## src/rtl/btn_in_pkg.sv

```systemverilog
// Shared types and constant helpers for the key/switch input conditioner.
//   key_state_e : per-key repeat FSM state
//   clog2       : ceiling log2, never less than 1 (usable as a vector width)
//   max_u       : larger of two unsigned values
//   pressed_lvl : pin level that means "pressed" for a given key polarity
package btn_in_pkg;

   typedef enum logic [1:0] {
      IDLE   = 2'd0,
      DELAY  = 2'd1,
      REPEAT = 2'd2
   } key_state_e;

   function automatic int unsigned clog2(input int unsigned value);
      int unsigned width;
      width = 32'd0;
      while ((64'(1) << width) < 64'(value)) width++;
      return (width == 32'd0) ? 32'd1 : width;
   endfunction

   function automatic int unsigned max_u(input int unsigned a, input int unsigned b);
      return (a > b) ? a : b;
   endfunction

   function automatic logic pressed_lvl(input bit active_low);
      return ~active_low;
   endfunction

endpackage

```

## src/rtl/btn_in_rpt_if.sv

```systemverilog
// Board-side bundle of the input conditioner.
//   key     : raw key pins            sw      : raw switch pins (1 = on)
//   keyout  : one-cycle press pulse    keyrep  : press + auto-repeat pulses
//   keyheld : debounced pressed level  swout   : debounced switch state
//   swchg   : one-cycle pulse when swout changes
// master drives the pins and observes the results; slave is the conditioner.
interface btn_in_rpt_if #(
   parameter int unsigned N_KEY = 4,
   parameter int unsigned N_SW  = 10
);
   logic [N_KEY-1:0] key;
   logic [N_SW-1:0]  sw;
   logic [N_KEY-1:0] keyout;
   logic [N_KEY-1:0] keyrep;
   logic [N_KEY-1:0] keyheld;
   logic [N_SW-1:0]  swout;
   logic             swchg;

   modport master (
      output key, sw,
      input  keyout, keyrep, keyheld, swout, swchg
   );

   modport slave (
      input  key, sw,
      output keyout, keyrep, keyheld, swout, swchg
   );
endinterface

```

## src/rtl/key_rpt_fsm.sv

```systemverilog
// One key's press / auto-repeat state machine.
//   clk_i, rst_i   : clock, asynchronous active-high reset
//   tick_i         : sample tick, one clock wide
//   s1_pressed_i   : newest tick sample of the key, pressed = 1
//   s2_pressed_i   : previous tick sample of the key, pressed = 1
//   keyout_o       : one-cycle pulse on press detection
//   keyrep_o       : one-cycle pulse on press and on every auto-repeat
//   keyheld_o      : high while the key is considered held
module key_rpt_fsm
   import btn_in_pkg::*;
#(
   parameter int unsigned REPEAT_DELAY = 20,
   parameter int unsigned REPEAT_RATE  = 4
) (
   input  logic clk_i,
   input  logic rst_i,
   input  logic tick_i,
   input  logic s1_pressed_i,
   input  logic s2_pressed_i,
   output logic keyout_o,
   output logic keyrep_o,
   output logic keyheld_o
);

   localparam int unsigned RC_W = clog2(max_u(REPEAT_DELAY, REPEAT_RATE) + 32'd1);
   localparam logic [RC_W-1:0] RC_DELAY_LAST = RC_W'(REPEAT_DELAY - 32'd1);
   localparam logic [RC_W-1:0] RC_RATE_LAST  = RC_W'(REPEAT_RATE - 32'd1);

   key_state_e      state_q, state_d;
   logic [RC_W-1:0] rc_q, rc_d;
   logic            keyout_q, keyout_d;
   logic            keyrep_q, keyrep_d;
   logic            keyheld_q, keyheld_d;

   // State, repeat counter and registered pulse outputs.
   always_ff @(posedge clk_i or posedge rst_i) begin
      if (rst_i) begin
         state_q   <= IDLE;
         rc_q      <= '0;
         keyout_q  <= 1'b0;
         keyrep_q  <= 1'b0;
         keyheld_q <= 1'b0;
      end else begin
         state_q   <= state_d;
         rc_q      <= rc_d;
         keyout_q  <= keyout_d;
         keyrep_q  <= keyrep_d;
         keyheld_q <= keyheld_d;
      end
   end

   // Next state. rc is compared before it is advanced, so a repeat fires
   // exactly REPEAT_DELAY (then REPEAT_RATE) ticks after the previous pulse.
   // A release seen on a tick wins over a repeat due on that same tick.
   always_comb begin
      state_d  = state_q;
      rc_d     = rc_q;
      keyout_d = 1'b0;
      keyrep_d = 1'b0;

      unique case (state_q)
         IDLE: begin
            if (tick_i && s1_pressed_i && !s2_pressed_i) begin
               state_d  = DELAY;
               rc_d     = '0;
               keyout_d = 1'b1;
               keyrep_d = 1'b1;
            end
         end
         DELAY: begin
            if (tick_i) begin
               if (!s1_pressed_i) begin
                  state_d = IDLE;
                  rc_d    = '0;
               end else if (rc_q == RC_DELAY_LAST) begin
                  state_d  = REPEAT;
                  rc_d     = '0;
                  keyrep_d = 1'b1;
               end else begin
                  rc_d = rc_q + RC_W'(1);
               end
            end
         end
         REPEAT: begin
            if (tick_i) begin
               if (!s1_pressed_i) begin
                  state_d = IDLE;
                  rc_d    = '0;
               end else if (rc_q == RC_RATE_LAST) begin
                  rc_d     = '0;
                  keyrep_d = 1'b1;
               end else begin
                  rc_d = rc_q + RC_W'(1);
               end
            end
         end
         default: begin
            state_d = IDLE;
            rc_d    = '0;
         end
      endcase

      keyheld_d = (state_d != IDLE);
   end

   assign keyout_o  = keyout_q;
   assign keyrep_o  = keyrep_q;
   assign keyheld_o = keyheld_q;

endmodule

```

## src/rtl/btn_in_rpt.sv

```systemverilog
// Key/switch input conditioner: synchronises raw board pins, samples them at
// a divided tick rate (rejecting bounce shorter than one tick) and produces
// press pulses, auto-repeat pulses, held levels and a debounced switch bus.
//   clk_i : system clock
//   rst_i : asynchronous active-high reset
//   bus   : slave side of btn_in_rpt_if (key/sw in; keyout, keyrep,
//           keyheld, swout, swchg out)
module btn_in_rpt
   import btn_in_pkg::*;
#(
   parameter int unsigned N_KEY          = 4,
   parameter int unsigned N_SW           = 10,
   parameter int unsigned TICK_DIV       = 1250000,
   parameter int unsigned REPEAT_DELAY   = 20,
   parameter int unsigned REPEAT_RATE    = 4,
   parameter bit          KEY_ACTIVE_LOW = 1'b1
) (
   input  logic       clk_i,
   input  logic       rst_i,
   btn_in_rpt_if.slave bus
);

   localparam int unsigned      CNT_W        = clog2(TICK_DIV);
   localparam logic             PRESSED_LVL  = pressed_lvl(KEY_ACTIVE_LOW);
   localparam logic [N_KEY-1:0] KEY_PRESSED  = {N_KEY{PRESSED_LVL}};
   localparam logic [N_KEY-1:0] KEY_RELEASED = {N_KEY{~PRESSED_LVL}};

   logic [CNT_W-1:0] cnt_q, cnt_d;
   logic             tick_c;

   // Key samples keep raw pin polarity; they are normalised at the FSM input.
   logic [N_KEY-1:0] key_meta_q, key_sync_q, key_s1_q, key_s2_q;
   logic [N_KEY-1:0] key_s1_pr_c, key_s2_pr_c;
   logic [N_SW-1:0]  sw_meta_q, sw_sync_q, sw_s1_q, sw_s2_q;
   logic [N_SW-1:0]  swout_q;
   logic             swchg_q;

   logic [N_KEY-1:0] keyout, keyrep, keyheld;

   // Sample tick divider.
   always_comb begin
      tick_c = (cnt_q == CNT_W'(TICK_DIV - 32'd1));
      cnt_d  = tick_c ? '0 : cnt_q + CNT_W'(1);
   end

   always_ff @(posedge clk_i or posedge rst_i) begin
      if (rst_i) begin
         cnt_q <= '0;
      end else begin
         cnt_q <= cnt_d;
      end
   end

   // Key synchroniser and two-deep tick sampler.
   always_ff @(posedge clk_i or posedge rst_i) begin
      if (rst_i) begin
         key_meta_q <= KEY_RELEASED;
         key_sync_q <= KEY_RELEASED;
         key_s1_q   <= KEY_RELEASED;
         key_s2_q   <= KEY_RELEASED;
      end else begin
         key_meta_q <= bus.key;
         key_sync_q <= key_meta_q;
         if (tick_c) begin
            key_s2_q <= key_s1_q;
            key_s1_q <= key_sync_q;
         end
      end
   end

   // Pressed = 1 regardless of pin polarity.
   always_comb begin
      key_s1_pr_c = ~(key_s1_q ^ KEY_PRESSED);
      key_s2_pr_c = ~(key_s2_q ^ KEY_PRESSED);
   end

   // Switch synchroniser, tick sampler, debounced output and change strobe.
   always_ff @(posedge clk_i or posedge rst_i) begin
      if (rst_i) begin
         sw_meta_q <= '0;
         sw_sync_q <= '0;
         sw_s1_q   <= '0;
         sw_s2_q   <= '0;
         swout_q   <= '0;
         swchg_q   <= 1'b0;
      end else begin
         sw_meta_q <= bus.sw;
         sw_sync_q <= sw_meta_q;
         if (tick_c) begin
            sw_s2_q <= sw_s1_q;
            sw_s1_q <= sw_sync_q;
         end
         swout_q <= sw_s2_q;
         swchg_q <= (sw_s2_q != swout_q);
      end
   end

   // One independent repeat FSM per key.
   for (genvar g = 0; g < N_KEY; g++) begin : g_key
      key_rpt_fsm #(
         .REPEAT_DELAY (REPEAT_DELAY),
         .REPEAT_RATE  (REPEAT_RATE)
      ) u_fsm (
         .clk_i        (clk_i),
         .rst_i        (rst_i),
         .tick_i       (tick_c),
         .s1_pressed_i (key_s1_pr_c[g]),
         .s2_pressed_i (key_s2_pr_c[g]),
         .keyout_o     (keyout[g]),
         .keyrep_o     (keyrep[g]),
         .keyheld_o    (keyheld[g])
      );
   end

   assign bus.keyout  = keyout;
   assign bus.keyrep  = keyrep;
   assign bus.keyheld = keyheld;
   assign bus.swout   = swout_q;
   assign bus.swchg   = swchg_q;

endmodule
```

## src/flat_wrapper.sv

```systemverilog
// flat-port wrapper written by rule: the top's interface ports become plain ports
module btn_in_rpt_flat import btn_in_pkg::*;
#(
   parameter int unsigned N_KEY          = 4,
   parameter int unsigned N_SW           = 10,
   parameter int unsigned TICK_DIV       = 1250000,
   parameter int unsigned REPEAT_DELAY   = 20,
   parameter int unsigned REPEAT_RATE    = 4,
   parameter bit          KEY_ACTIVE_LOW = 1'b1
)
  (clk_i, rst_i, bus_key, bus_sw, bus_keyout, bus_keyrep, bus_keyheld, bus_swout, bus_swchg);
  btn_in_rpt_if #(.N_KEY(N_KEY), .N_SW(N_SW)) bus_i ();
  input  logic clk_i;
  input  logic rst_i;
  input wire logic [$bits(bus_i.key)-1:0] bus_key;
  input wire logic [$bits(bus_i.sw)-1:0] bus_sw;
  output wire logic [$bits(bus_i.keyout)-1:0] bus_keyout;
  output wire logic [$bits(bus_i.keyrep)-1:0] bus_keyrep;
  output wire logic [$bits(bus_i.keyheld)-1:0] bus_keyheld;
  output wire logic [$bits(bus_i.swout)-1:0] bus_swout;
  output wire logic [$bits(bus_i.swchg)-1:0] bus_swchg;
  assign bus_i.key = bus_key;
  assign bus_i.sw = bus_sw;
  assign bus_keyout = bus_i.keyout;
  assign bus_keyrep = bus_i.keyrep;
  assign bus_keyheld = bus_i.keyheld;
  assign bus_swout = bus_i.swout;
  assign bus_swchg = bus_i.swchg;
  btn_in_rpt #(.N_KEY(N_KEY), .N_SW(N_SW), .TICK_DIV(TICK_DIV), .REPEAT_DELAY(REPEAT_DELAY), .REPEAT_RATE(REPEAT_RATE), .KEY_ACTIVE_LOW(KEY_ACTIVE_LOW)) u_core (.clk_i(clk_i), .rst_i(rst_i), .bus(bus_i));
endmodule
```

## config.mk

```make
export PLATFORM = ihp-sg13g2
export DESIGN_NAME = btn_in_rpt_flat
export DESIGN_NICKNAME = d
export VERILOG_FILES = /design/src/rtl/btn_in_pkg.sv /design/src/rtl/btn_in_rpt_if.sv /design/src/rtl/key_rpt_fsm.sv /design/src/rtl/btn_in_rpt.sv /design/src/flat_wrapper.sv
export SDC_FILE = /design/constraint.sdc
export NUM_CORES = 1
export LEC_CHECK = 0
export BUFFER_PORTS_ARGS = -buffer_cell sg13g2_buf_2
export CAP_MARGIN = 10
export CORE_UTILIZATION = 40
export DETAILED_ROUTE_END_ITERATION = 6
export REMOVE_ABC_BUFFERS = 1
export SYNTH_ARGS = -nofsm -noshare
export SYNTH_HDL_FRONTEND = slang
export SYNTH_SLANG_ARGS = --single-unit
```

## constraint.sdc

```tcl
create_clock -name clk_i -period 3.7 [get_ports clk_i]
set_input_delay 0.37 -clock clk_i [delete_from_list [all_inputs] [get_ports clk_i]]
set_output_delay 0.37 -clock clk_i [all_outputs]
set_load 0.02 [all_outputs]
```

Yosys cells after proc, flatten, opt, wreduce, memory -nomap -nowiden
Index checks and enable logic that the tools add are counted.
{"block": "op_classes", "n_addsub": 5, "n_eq_ne": 30, "n_mux": 97, "bitwise_logic": 2, "reduce_logical": 24}
{"cell": "$mux 5", "n": 28}
{"cell": "$pmux 5 s3", "n": 4}
{"cell": "$mux 2", "n": 24}
{"cell": "$mux 1", "n": 32}
{"cell": "$pmux 2 s3", "n": 4}
{"cell": "$add 21x1->21 const B", "n": 1}
{"cell": "$eq 21x21->1 const B", "n": 1}
{"cell": "$mux 21", "n": 1}
{"cell": "$add 5x1->5 const B", "n": 4}
{"cell": "$eq 5x2->1 const B", "n": 4}
{"cell": "$eq 5x5->1 const B", "n": 4}
{"cell": "$ne 2x1->1 const B", "n": 6}
{"cell": "$ne 2x2->1 const B", "n": 6}
{"cell": "$pmux 1 s3", "n": 4}
{"cell": "$reduce_and 3->1", "n": 4}
{"cell": "$ne 10x10->1", "n": 1}
{"cell": "$eq 2x1->1 const B", "n": 4}
{"cell": "$eq 2x2->1 const B", "n": 4}
{"cell": "$logic_and 1x1->1", "n": 8}
{"cell": "$logic_not 2->1", "n": 4}
{"cell": "$not 4->4", "n": 2}
{"cell": "$reduce_bool 2->1", "n": 4}
{"cell": "$logic_not 1->1", "n": 4}
{"block": "totals", "reg_bits": 128, "in_bits": 16, "out_inout_bits": 23, "word_cells": 189}

Longest topological paths before layout
Gate-level depths: netlist (run 1).
{"block": "logic_depth", "ltp_word": 6, "depth_mapped": 10, "depth_no_buf": 6}

Hierarchy
From an unflattened synthesis (run 1), not the netlist that was laid out.
{"block": "unflattened", "hier_cells": 490, "hier_area_um2": 10162.0}
{"module": "btn_in_rpt", "instances": 1, "cells_each": 210, "area_per_inst_um2": 5880.5, "seq_area_each_um2": 4311.0}
{"module": "key_rpt_fsm", "instances": 4, "cells_each": 70, "area_per_inst_um2": 1070.4, "seq_area_each_um2": 489.9}

Worst setup path after synthesis (run 1)
Ideal clock, no wire load.
{"block": "synth_path", "path_type": "reg2reg", "start": "register u_core.cnt_q[14]", "end": "register u_core.g_key[3].u_fsm.rc_q[4]", "setup_ps": 119, "t_arrival_ps": 1276, "required_time_ps": 3581, "path_slack_ps": 2305, "path_stages_with_launch": 11, "n_path_buf": 4, "period_less_slack_ps": 1395, "cell_sequence": "dfrbpq_1 buf_4 or4_1 or4_1 buf_4 nor2_1 buf_2 o21ai_1 buf_4 or4_1 nand3_1"}
{"block": "synth_between", "elab_chain_cells": 5, "elab_cells_between_ends": 7, "classes_between": "eq/ne (4); reduce/logical (3)"}
{"element": "start: declaration", "line_no": "btn_in_rpt.sv:28", "rtl": "logic [CNT_W-1:0] cnt_q, cnt_d;"}
{"element": "start signal: assignment", "line_no": "btn_in_rpt.sv:50", "rtl": "cnt_q <= cnt_d;"}
{"element": "$eq 21x21->1 (*)", "line_no": "btn_in_rpt.sv:42", "rtl": "tick_c = (cnt_q == CNT_W'(TICK_DIV - 32'd1));"}
{"element": "$logic_and 1x1->1 (2 in a row)", "line_no": "key_rpt_fsm.sv:63", "rtl": "if (tick_i && s1_pressed_i && !s2_pressed_i) begin"}
{"element": "$ne 2x2->1 (no source line)"}
{"element": "$reduce_and 3->1 (no source line) (*)"}
{"element": "end signal: assignment", "line_no": "key_rpt_fsm.sv:45", "rtl": "rc_q <= rc_d;"}
{"element": "end: declaration", "line_no": "key_rpt_fsm.sv:30", "rtl": "logic [RC_W-1:0] rc_q, rc_d;"}
Every way passes the cells marked *; elsewhere a longest branch is shown, timed or not.
A chain may end at the register's enable or synchronous reset.

Worst setup path in the final report (run 1)
{"block": "layout_path", "start": "register u_core.cnt_q[0]", "end": "register u_core.g_key[0].u_fsm.rc_q[4]"}
{"block": "layout_between", "elab_chain_cells": 5, "elab_cells_between_ends": 7, "classes_between": "eq/ne (4); reduce/logical (3)"}
{"element": "$eq 21x21->1 (*)", "line_no": "btn_in_rpt.sv:42"}
{"element": "$logic_and 1x1->1 (2 in a row)", "line_no": "key_rpt_fsm.sv:63"}
{"element": "$ne 2x2->1 (no source line)"}
{"element": "$reduce_and 3->1 (no source line) (*)"}
{"element": "end signal: assignment", "line_no": "key_rpt_fsm.sv:45"}
{"element": "end: declaration", "line_no": "key_rpt_fsm.sv:30"}
Marked as above.

==> results of run 1 <==
==> layout by cell type, fill, tap and decap left out, drive strengths merged <==
cell type / instances
dfrbpq: 128
buf: 123
o21ai: 64
nand2: 46
nor2: 43
inv: 25
mux2: 21
a21oi: 19
xor2: 17
nand4: 16
nand3: 16
xnor2: 15
nand2b: 11
nor2b: 11
or2: 9
and2: 9
nor3: 9
nor4: 7
or4: 5
a22oi: 5
a21o: 4
nand3b: 3
a221oi: 2
and4: 2
or3: 1
and3: 1
==> per-layer routing <==
metal,vias to the layer above,routed length (um),global-route usage,part of all wire
Metal3,87,6120,0.0823,0.42
Metal1,2057,-,-,-
Metal5,-,42,0,0.0029
Metal2,1743,8000,0.144,0.55
Metal4,2,495,0.000463,0.034
==> registers in the layout (all words and copies together) (netlist names) <==
signal / count
u_core.cnt_q: 21
u_core.g_key.u_fsm.rc_q: 20
u_core.bus.swout: 10
u_core.sw_meta_q: 10
u_core.sw_s1_q: 10
u_core.sw_s2_q: 10
u_core.sw_sync_q: 10
u_core.g_key.u_fsm.state_q: 8
u_core.g_key.u_fsm.keyheld_o: 4
u_core.g_key.u_fsm.keyout_o: 4
u_core.g_key.u_fsm.keyrep_o: 4
u_core.key_meta_q: 4
u_core.key_s1_q: 4
u_core.key_s2_q: 4
u_core.key_sync_q: 4
u_core.bus.swchg: 1
==> cells by family after synthesis <==
family | count (synthesis) | synth area share
flip-flops | 128 | 0.616
buffers and inverters | 69 | 0.0504
AND/OR/NAND/NOR | 189 | 0.163
AO/OA/AOI/OAI | 94 | 0.0871
multiplexers | 21 | 0.0374
XOR/XNOR | 32 | 0.0456
==> final cells by class <==
cell class                 count  area (um^2)
fill                        1370        12700
multi-input combinational    336         3400
clock buffer                  49         1500
sequential                   128         6270
inverter                      25          136
timing repair buffer          74          606
==> where the power goes <==
part	internal, uW	total, uW	switching [uW]
logic	7.29	26.6	19.3
registers	1870	1880	1.94
clock network	1280	1770	490
total	3160	3670	511
==> critical path, stage by stage (launching register included) <==
cell      delay [ns]
dfrbpq_1        0.22
and4_1          0.27
nand4_1         0.21
nor2_1          0.35
buf_1           0.26
buf_1           0.22
a21o_1          0.15
a221oi_1        0.07
or2_1           0.12
==> stage by stage <==
stage | utilization | cell area, um^2 | hold slack, ns | instances
2_1_floorplan | - | 9800 | 0.184 | 489
3_3_place_gp | 0.423 | 10400 | 0.184 | 563
3_5_place_dp | 0.423 | 10400 | 0.184 | 563
4_1_cts | 0.484 | 11900 | 0.0682 | 612
5_1_grt | 0.484 | 11900 | 0.0566 | 612
6_report | 0.484 | 11900 | 0.0965 | 612
==> how the worst min path moves through the flow <==
stage	start	endpoint	slack (ns)	depth (start not counted)
floorplan	u_core.key_meta_q[0]	u_core.key_sync_q[0]	0.18	0
detailed placement	u_core.sw_meta_q[1]	u_core.sw_sync_q[1]	0.18	0
finish	bus_sw[1]	u_core.sw_meta_q[1]	0.1	1
CTS	bus_sw[1]	u_core.sw_meta_q[1]	0.07	1
global route	bus_sw[1]	u_core.sw_meta_q[1]	0.06	1
global placement	u_core.sw_meta_q[1]	u_core.sw_sync_q[1]	0.18	0
==> flow_summary.json, run 1 <==
{
  "status": "finished with violations",
  "violations": "max-fanout violations",
  "clkLatencyLatePin_ns": 0.36,
  "start_util": 0.413,
  "rrSetupSlack_ns": 1.72,
  "grt_pass1_vias": 4055,
  "dr.pass1.iters": 4,
  "dp_slack_ns": 1.71,
  "power_uw": 3670,
  "cts_tree": "built",
  "grt_max_degree": 17,
  "postRouteAntennaNets": 0,
  "ir_worst_vdd_mv": 5.37,
  "gp_congestion": 0.489,
  "dieArea_mm2": 0.0378,
  "yosysWarnings": 1,
  "chipWidth_um": 195,
  "grt_pass1_wl_um": 24800,
  "drv_fanout": 1,
  "die_h_um": 195,
  "setup_ws_ns": 1.72,
  "worstRegToRegCells": 8,
  "syn_to_final_growth_pct": 17.0,
  "cp-startpoint": "u_core.cnt_q[0]",
  "max_cap_violations": 0,
  "critPathCaptureType": "register",
  "vias": 3889,
  "ioPinCount": 39,
  "drive_above_1_share": 0.147,
  "synth_area_mm2": 0.0102,
  "drc": 0,
  "std_cell_rows": 41,
  "skew_ns": 0.00743,
  "cts_sinks": 128,
  "grt_util_all_layers": 0.0550,
  "cts.reportedPaths.clkPinSlew_ns": 0.02,
  "syn_avg_cell_area_um2": 19.1,
  "synthDominantCellAreaShare": 0.616,
  "hpwl_um": 10300,
  "synthMostInstantiatedCell": "dfrbpq_1",
  "leakage_uw": 0.878,
  "cp.arrival_ns": 2.23,
  "slew_violations": 0,
  "cp.required_ns": 3.95,
  "worst_slew_pin_slew_ns": 0.355,
  "antenna_found_initial": 0,
  "start_kind": "register",
  "relSlewSlack": 0.858,
  "port_buffers": 38,
  "yosysSeqAreaShare": 0.616,
  "avgViaCountPerCell": 6.35,
  "synth_top_area_cell": "dfrbpq_1",
  "powerDensity_mw_per_mm2": 308,
  "overflow": 0,
  "n_antenna_cell": 0,
  "r2r_start": "u_core.cnt_q[0]",
  "postCtsSetupBuffers": 0,
  "core_mm2": 0.0246,
  "wirelength_um": 14700,
  "hold_path.class": "in -> reg",
  "endpoint": "u_core.g_key[0].u_fsm.rc_q[4]",
  "synth_top_flop_cell": "dfrbpq_1",
  "cts_max_path_buffers": 3,
  "n_tap_cell": 0,
  "nets": 630,
  "critPathKind": "reg -> reg",
  "syn_inst": 533,
  "yosysUniqueCellTypes": 32,
  "period_minus_slack_ns": 1.98,
  "numCtsBuffers": 49,
  "yosys-top-cells-area": "dfrbpq_1 62%, o21ai_1 5.7%, mux2_1 3.7%",
  "timing.final.hold_violations": 0,
  "post_drt_wl_per_cell_um": 23.9,
  "cts_resized": 0,
  "first_iter_violations": 211,
  "cp_max_fo": 8,
  "setup_viol": 0,
  "rsz0062_at_grt": "no",
  "synth_commonest_cells": "128 x dfrbpq_1, 64 x o21ai_1, 46 x nand2_1",
  "setup_tns_ns": 0,
  "cts-root-buf": "buf_8",
  "finalCritPeriodShare": 0.535,
  "h-tree-depth": 5,
  "fmax_mhz": 505,
  "cts_hold_buf": 0,
  "ys_ff_latch": 128,
  "r2r-end": "u_core.g_key[0].u_fsm.rc_q[4]"
}
(Power assumes the default switching activity.)
==> run 2, diff against run 1 <==
Clock period 3.7 ns to 1.65 ns, I/O delays scaled along.
==> run 2 against run 1 <==
The flow still finishes with violations (max-fanout violations). Clock skew rose by 0.0024 ns. First-iteration DRC count down 1.9%. Via count is 1.9% higher. Count of clock-buffer cells in the layout unchanged. Cell count up 4.6%. Sequential power is 120% higher. Clock power rose by 120%. Largest cell class unchanged. Largest power group unchanged.
==> flow_summary.json, run 2 (synthesis gave the netlist of run 1 again) <==
{
  "status": "finished with violations",
  "violations": "max-fanout violations",
  "cts.reportedPaths.clkPinSlew_ns": 0.02,
  "start_util": 0.413,
  "fin_area_mm2": 0.0123,
  "critPathKind": "reg -> reg",
  "p_int_uw": 7100,
  "powerDensity_mw_per_mm2": 673,
  "dr.pass1.iters": 4,
  "top_register": "u_core.cnt_q",
  "std_cell_rows": 41,
  "hpwl_um": 11200,
  "worst_slew_pin_slew_ns": 0.291,
  "switchingPower_uw": 1140,
  "cts_sinks": 128,
  "h-tree-depth": 5,
  "n_antenna_cell": 0,
  "syn_to_final_growth_pct": 20.4,
  "slew_violations": 0,
  "post_drt_wl_per_cell_um": 24.3,
  "wl_metal4_um": 399,
  "finalCritPeriodShare": 0.933,
  "cp.arrival_ns": 1.78,
  "grt_pass1_wl_um": 25500,
  "cts-root-buf": "buf_8",
  "rsz0062_at_grt": "no",
  "n_fill_cell": 1339,
  "power_uw": 8250,
  "cp_max_fo": 7,
  "max_cap_violations": 0,
  "clock_power_share": 0.480,
  "clkLatencyLatePin_ns": 0.37,
  "final_util": 0.498,
  "drc": 0,
  "avgViaCountPerCell": 6.19,
  "ir_worst_vdd_mv": 16.6,
  "setup_viol": 0,
  "postCtsSetupBuffers": 0,
  "grt_max_degree": 17,
  "relSlewSlack": 0.884,
  "cts_tree": "built",
  "placed_cell_area_mm2": 0.0105,
  "nets": 658,
  "metal2Wirelength_um": 8610,
  "die_h_um": 195,
  "numCtsBuffers": 49,
  "timing.final.hold_violations": 0,
  "vias": 3961,
  "cp.required_ns": 1.89,
  "dieArea_mm2": 0.0378,
  "first_iter_violations": 207,
  "antenna_found_initial": 0,
  "wirelength_um": 15600,
  "leakage_uw": 0.866,
  "gp_congestion": 0.485,
  "grt_pass1_vias": 4041,
  "setup_tns_ns": 0,
  "netSwitchingFraction": 0.138,
  "period_minus_slack_ns": 1.54,
  "seq_power_share": 0.510,
  "final_cell_mix": "128 x dfrbpq_1, 64 x o21ai_1, 46 x nand2_1, 45 x buf_1, 42 x buf_2",
  "critPathCaptureType": "register",
  "ioPinCount": 39,
  "chipWidth_um": 195,
  "worstRegToRegCells": 7,
  "start_kind": "register",
  "grt_util_all_layers": 0.0568,
  "skew_ns": 0.00986,
  "hold_path.class": "in -> async",
  "core_mm2": 0.0246,
  "fmax_mhz": 650,
  "n_tap_cell": 0,
  "cts_max_path_buffers": 3,
  "mostFrequentLayoutCell": "dfrbpq_1",
  "overflow": 0,
  "reg_top3": "u_core.cnt_q (21), u_core.g_key.u_fsm.rc_q (20)",
  "postRouteAntennaNets": 0,
  "wl_metal3_um": 6550,
  "drv_fanout": 1,
  "largest_register_ffs": 21,
  "combPwrFrac": 0.010,
  "port_buffers": 38,
  "drive_above_1_share": 0.150
}
run 2: power groups by stage:
stage | Clock [uW] | Sequential (uW) | Combinational [uW]
global route | 4160 | 4210 | 91.8
floorplan | 0 | 4260 | 29.2
finish | 3950 | 4210 | 82.7
CTS | 4010 | 4210 | 84.7
global placement | 0 | 4240 | 62.0
detailed placement | 0 | 4240 | 64.4
run 2: final timing paths:
kind,startpoint,end,slack (ns)
min,rst_i,u_core.sw_meta_q[7],0.17
min in group clk_i,u_core.key_meta_q[1],u_core.key_sync_q[1],0.19
max,u_core.cnt_q[14],u_core.g_key[0].u_fsm.rc_q[1],0.11
max reg2reg,u_core.cnt_q[14],u_core.g_key[0].u_fsm.rc_q[1],0.11
max in group asynchronous,rst_i,u_core.key_s1_q[1],0.96
min reg2reg,u_core.key_meta_q[1],u_core.key_sync_q[1],0.19
run 2: timing repair:
action,4_1_cts,5_1_grt
hold endpoints to repair,14,0
resized for setup,0,2
hold buffers,14,0
setup endpoints to repair,0,18
run 2: metrics by stage:
stage                     cells  hold WS [ns]  worst slack [ns]
after floorplan             489         0.184            -0.912
after global placement      577         0.184             0.139
after detailed placement    577         0.184            0.0190
after CTS                   640         0.169            0.0353
after global routing        640         0.187           0.00676
final                       640         0.166             0.111
run 2: routing by layer:
metal,vias to the layer above,part of all wire,GRT usage
Metal1,2116,-,-
Metal2,1754,0.55,0.148
Metal3,91,0.42,0.0861
Metal4,0,0.026,0
Metal5,-,0,0
run 2: layout make-up:
| cell class | count | area [um^2] | share of cell area |
|---|---|---|---|
| sequential | 128 | 6270 | 0.511 |
| multi-input combinational | 336 | 3400 | 0.277 |
| clock buffer | 49 | 1500 | 0.123 |
| timing repair buffer | 102 | 951 | 0.0775 |
| inverter | 25 | 136 | 0.0111 |
run 2: critical path: stages (launching register included):
cell	delay (ns)
dfrbpq_1	0.23
or4_1	0.22
or4_1	0.30
or2_1	0.19
buf_1	0.13
nor2_1	0.13
a22oi_1	0.10
a21o_1	0.14
==> run 3, diff against run 2 <==
Clock period 1.65 ns to 1.89 ns, I/O delays scaled along.
==> run 3 against run 2 <==
Critical endpoint is now u_core.sw_s1_q[8]. Core utilization barely moved. Cell count did not move. Sequential cell count stayed put. Critical path depth shrank 1. Sequential share of layout area hardly changed. The flow still finishes with violations (max-fanout violations). Largest power group unchanged.
==> flow_summary.json, run 3 (synthesis gave the netlist of run 1 again) <==
{
  "die_h_um": 195,
  "rrSetupSlack_ns": 0.27,
  "dieArea_mm2": 0.0378,
  "slew_violations": 0,
  "reg_top3": "u_core.cnt_q (21), u_core.g_key.u_fsm.rc_q (20)",
  "cts_max_path_buffers": 3,
  "final_util": 0.498,
  "overflow": 0,
  "nets": 658,
  "first_iter_violations": 246,
  "placed_cells": 577,
  "timing.hold.ws_ns": 0.190,
  "final_cell_mix": "128 x dfrbpq_1, 64 x o21ai_1, 46 x nand2_1, 46 x buf_1",
  "chipWidth_um": 195,
  "top_register": "u_core.cnt_q",
  "drive_above_1_share": 0.147,
  "cp_max_fo": 8,
  "critPathCaptureType": "register",
  "hold_path.class": "reg -> reg",
  "cts_tree": "built",
  "port_buffers": 38,
  "post_drt_wl_per_cell_um": 24.2,
  "crit_slowest_cell": "or4_1",
  "avgViaCountPerCell": 6.30,
  "period_minus_slack_ns": 1.62,
  "cp.required_ns": 2.13,
  "r2r_start": "u_core.cnt_q[14]",
  "cts_sinks": 128,
  "max_cap_violations": 0,
  "drc": 0,
  "layout.cells.non_filler": 640,
  "timing.final.hold_violations": 0,
  "wirelength_um": 15500,
  "ir_worst_vdd_mv": 10.7,
  "min_path_cells": 0,
  "worst_slew_pin_slew_ns": 0.342,
  "mostFrequentLayoutCell": "dfrbpq_1",
  "vias": 4029,
  "rsz0062_at_grt": "no",
  "slowest_delay_ns": 0.26,
  "r2r-end": "u_core.sw_s1_q[8]",
  "violations": "max-fanout violations",
  "core_mm2": 0.0246,
  "leakage_uw": 0.866,
  "grt_pass1_wl_um": 25700,
  "hp-start": "u_core.sw_meta_q[6]",
  "grt_pass1_vias": 4117,
  "n_fill_cell": 1350,
  "worstRegToRegCells": 6,
  "start_kind": "register",
  "grt_max_degree": 17,
  "numCtsBuffers": 49,
  "cts.reportedPaths.clkPinSlew_ns": 0.02,
  "h-tree-depth": 5,
  "antenna_found_initial": 0,
  "hold-path-endpoint": "u_core.sw_sync_q[6]",
  "syn_to_final_growth_pct": 20.3,
  "path_cells": "or4_1 -> or4_1 -> nor2_1 -> buf_2 -> buf_2 -> mux2_1",
  "skew_ns": 0.00833,
  "setup_viol": 0,
  "gp_congestion": 0.498,
  "fmax_mhz": 619,
  "hpwl_um": 10900,
  "relSlewSlack": 0.864,
  "cp.arrival_ns": 1.86,
  "ioPinCount": 39,
  "finalCritPeriodShare": 0.855,
  "status": "finished with violations",
  "n_antenna_cell": 0,
  "postRouteAntennaNets": 0,
  "largest_register_ffs": 21,
  "cts-root-buf": "buf_8",
  "drv_fanout": 1,
  "powerDensity_mw_per_mm2": 590,
  "grt_util_all_layers": 0.0562,
  "critPathKind": "reg -> reg",
  "postCtsSetupBuffers": 0,
  "dr.pass1.iters": 4,
  "start_util": 0.413,
  "n_tap_cell": 0,
  "clkLatencyLatePin_ns": 0.36,
  "std_cell_rows": 41
}
## run 3: cell types whose count changed in the layout (fill, tap and decap cells not counted)
cell / delta
nor2_2: -1
buf_4: -1
nor2_1: +1
buf_1: +1
## run 3: worst max-delay path by stage
| stage | end | start | cells past startpoint |
|---|---|---|---|
| global placement | u_core.g_key[0].u_fsm.rc_q[4] | u_core.cnt_q[14] | 8 |
| detailed placement | u_core.sw_s1_q[8] | u_core.cnt_q[14] | 6 |
| global route | u_core.cnt_q[20] | u_core.cnt_q[0] | 7 |
| CTS | u_core.cnt_q[20] | u_core.cnt_q[0] | 7 |
| finish | u_core.sw_s1_q[8] | u_core.cnt_q[14] | 6 |
| floorplan | u_core.bus.swchg | rst_i | 1 |
## run 3: stage by stage
stage	total power (uW)	setup slack (ns)	instance area [um^2]	setup TNS, ns
after detailed placement	3760	0.273	10500	0
final	7230	0.274	12300	0
after CTS	7270	0.247	12300	0
after floorplan	3740	-0.696	9800	-92.54
after global routing	7410	0.0988	12300	0
after global placement	3760	0.341	10500	0
## run 3: repair_timing
item | in CTS | in global routing
hold buffers | 14 | 0
gates resized for setup | 0 | 0
hold endpoints to repair | 14 | 0
## run 3: worst max-delay path: cells and delay by family, from the launching register on
kind,cells,cell delay [ns]
simple gates,3,0.74
flops,1,0.23
buf+inv,2,0.36
mux,1,0.18
## run 3: layout make-up
cell class,instances,area [um^2],share of cell area
Sequential cell,128,6270,0.512
Multi-Input combinational cell,336,3400,0.277
Clock buffer,49,1500,0.123
Timing Repair Buffer,102,943,0.0770
Inverter,25,136,0.0111
## run 3: where the power goes
part           internal [uW]  switching [uW]
combinational           31.7            42.0
sequential              3670            4.19
clock                   2500             975
total                   6200            1020
## run 3: routing by layer
layer,wire length (um),up-vias,track usage
Metal3,6440,72,0.0823
Metal2,8740,1842,0.149
Metal5,0,-,0
Metal4,282,0,0.000579
Metal1,-,2115,-
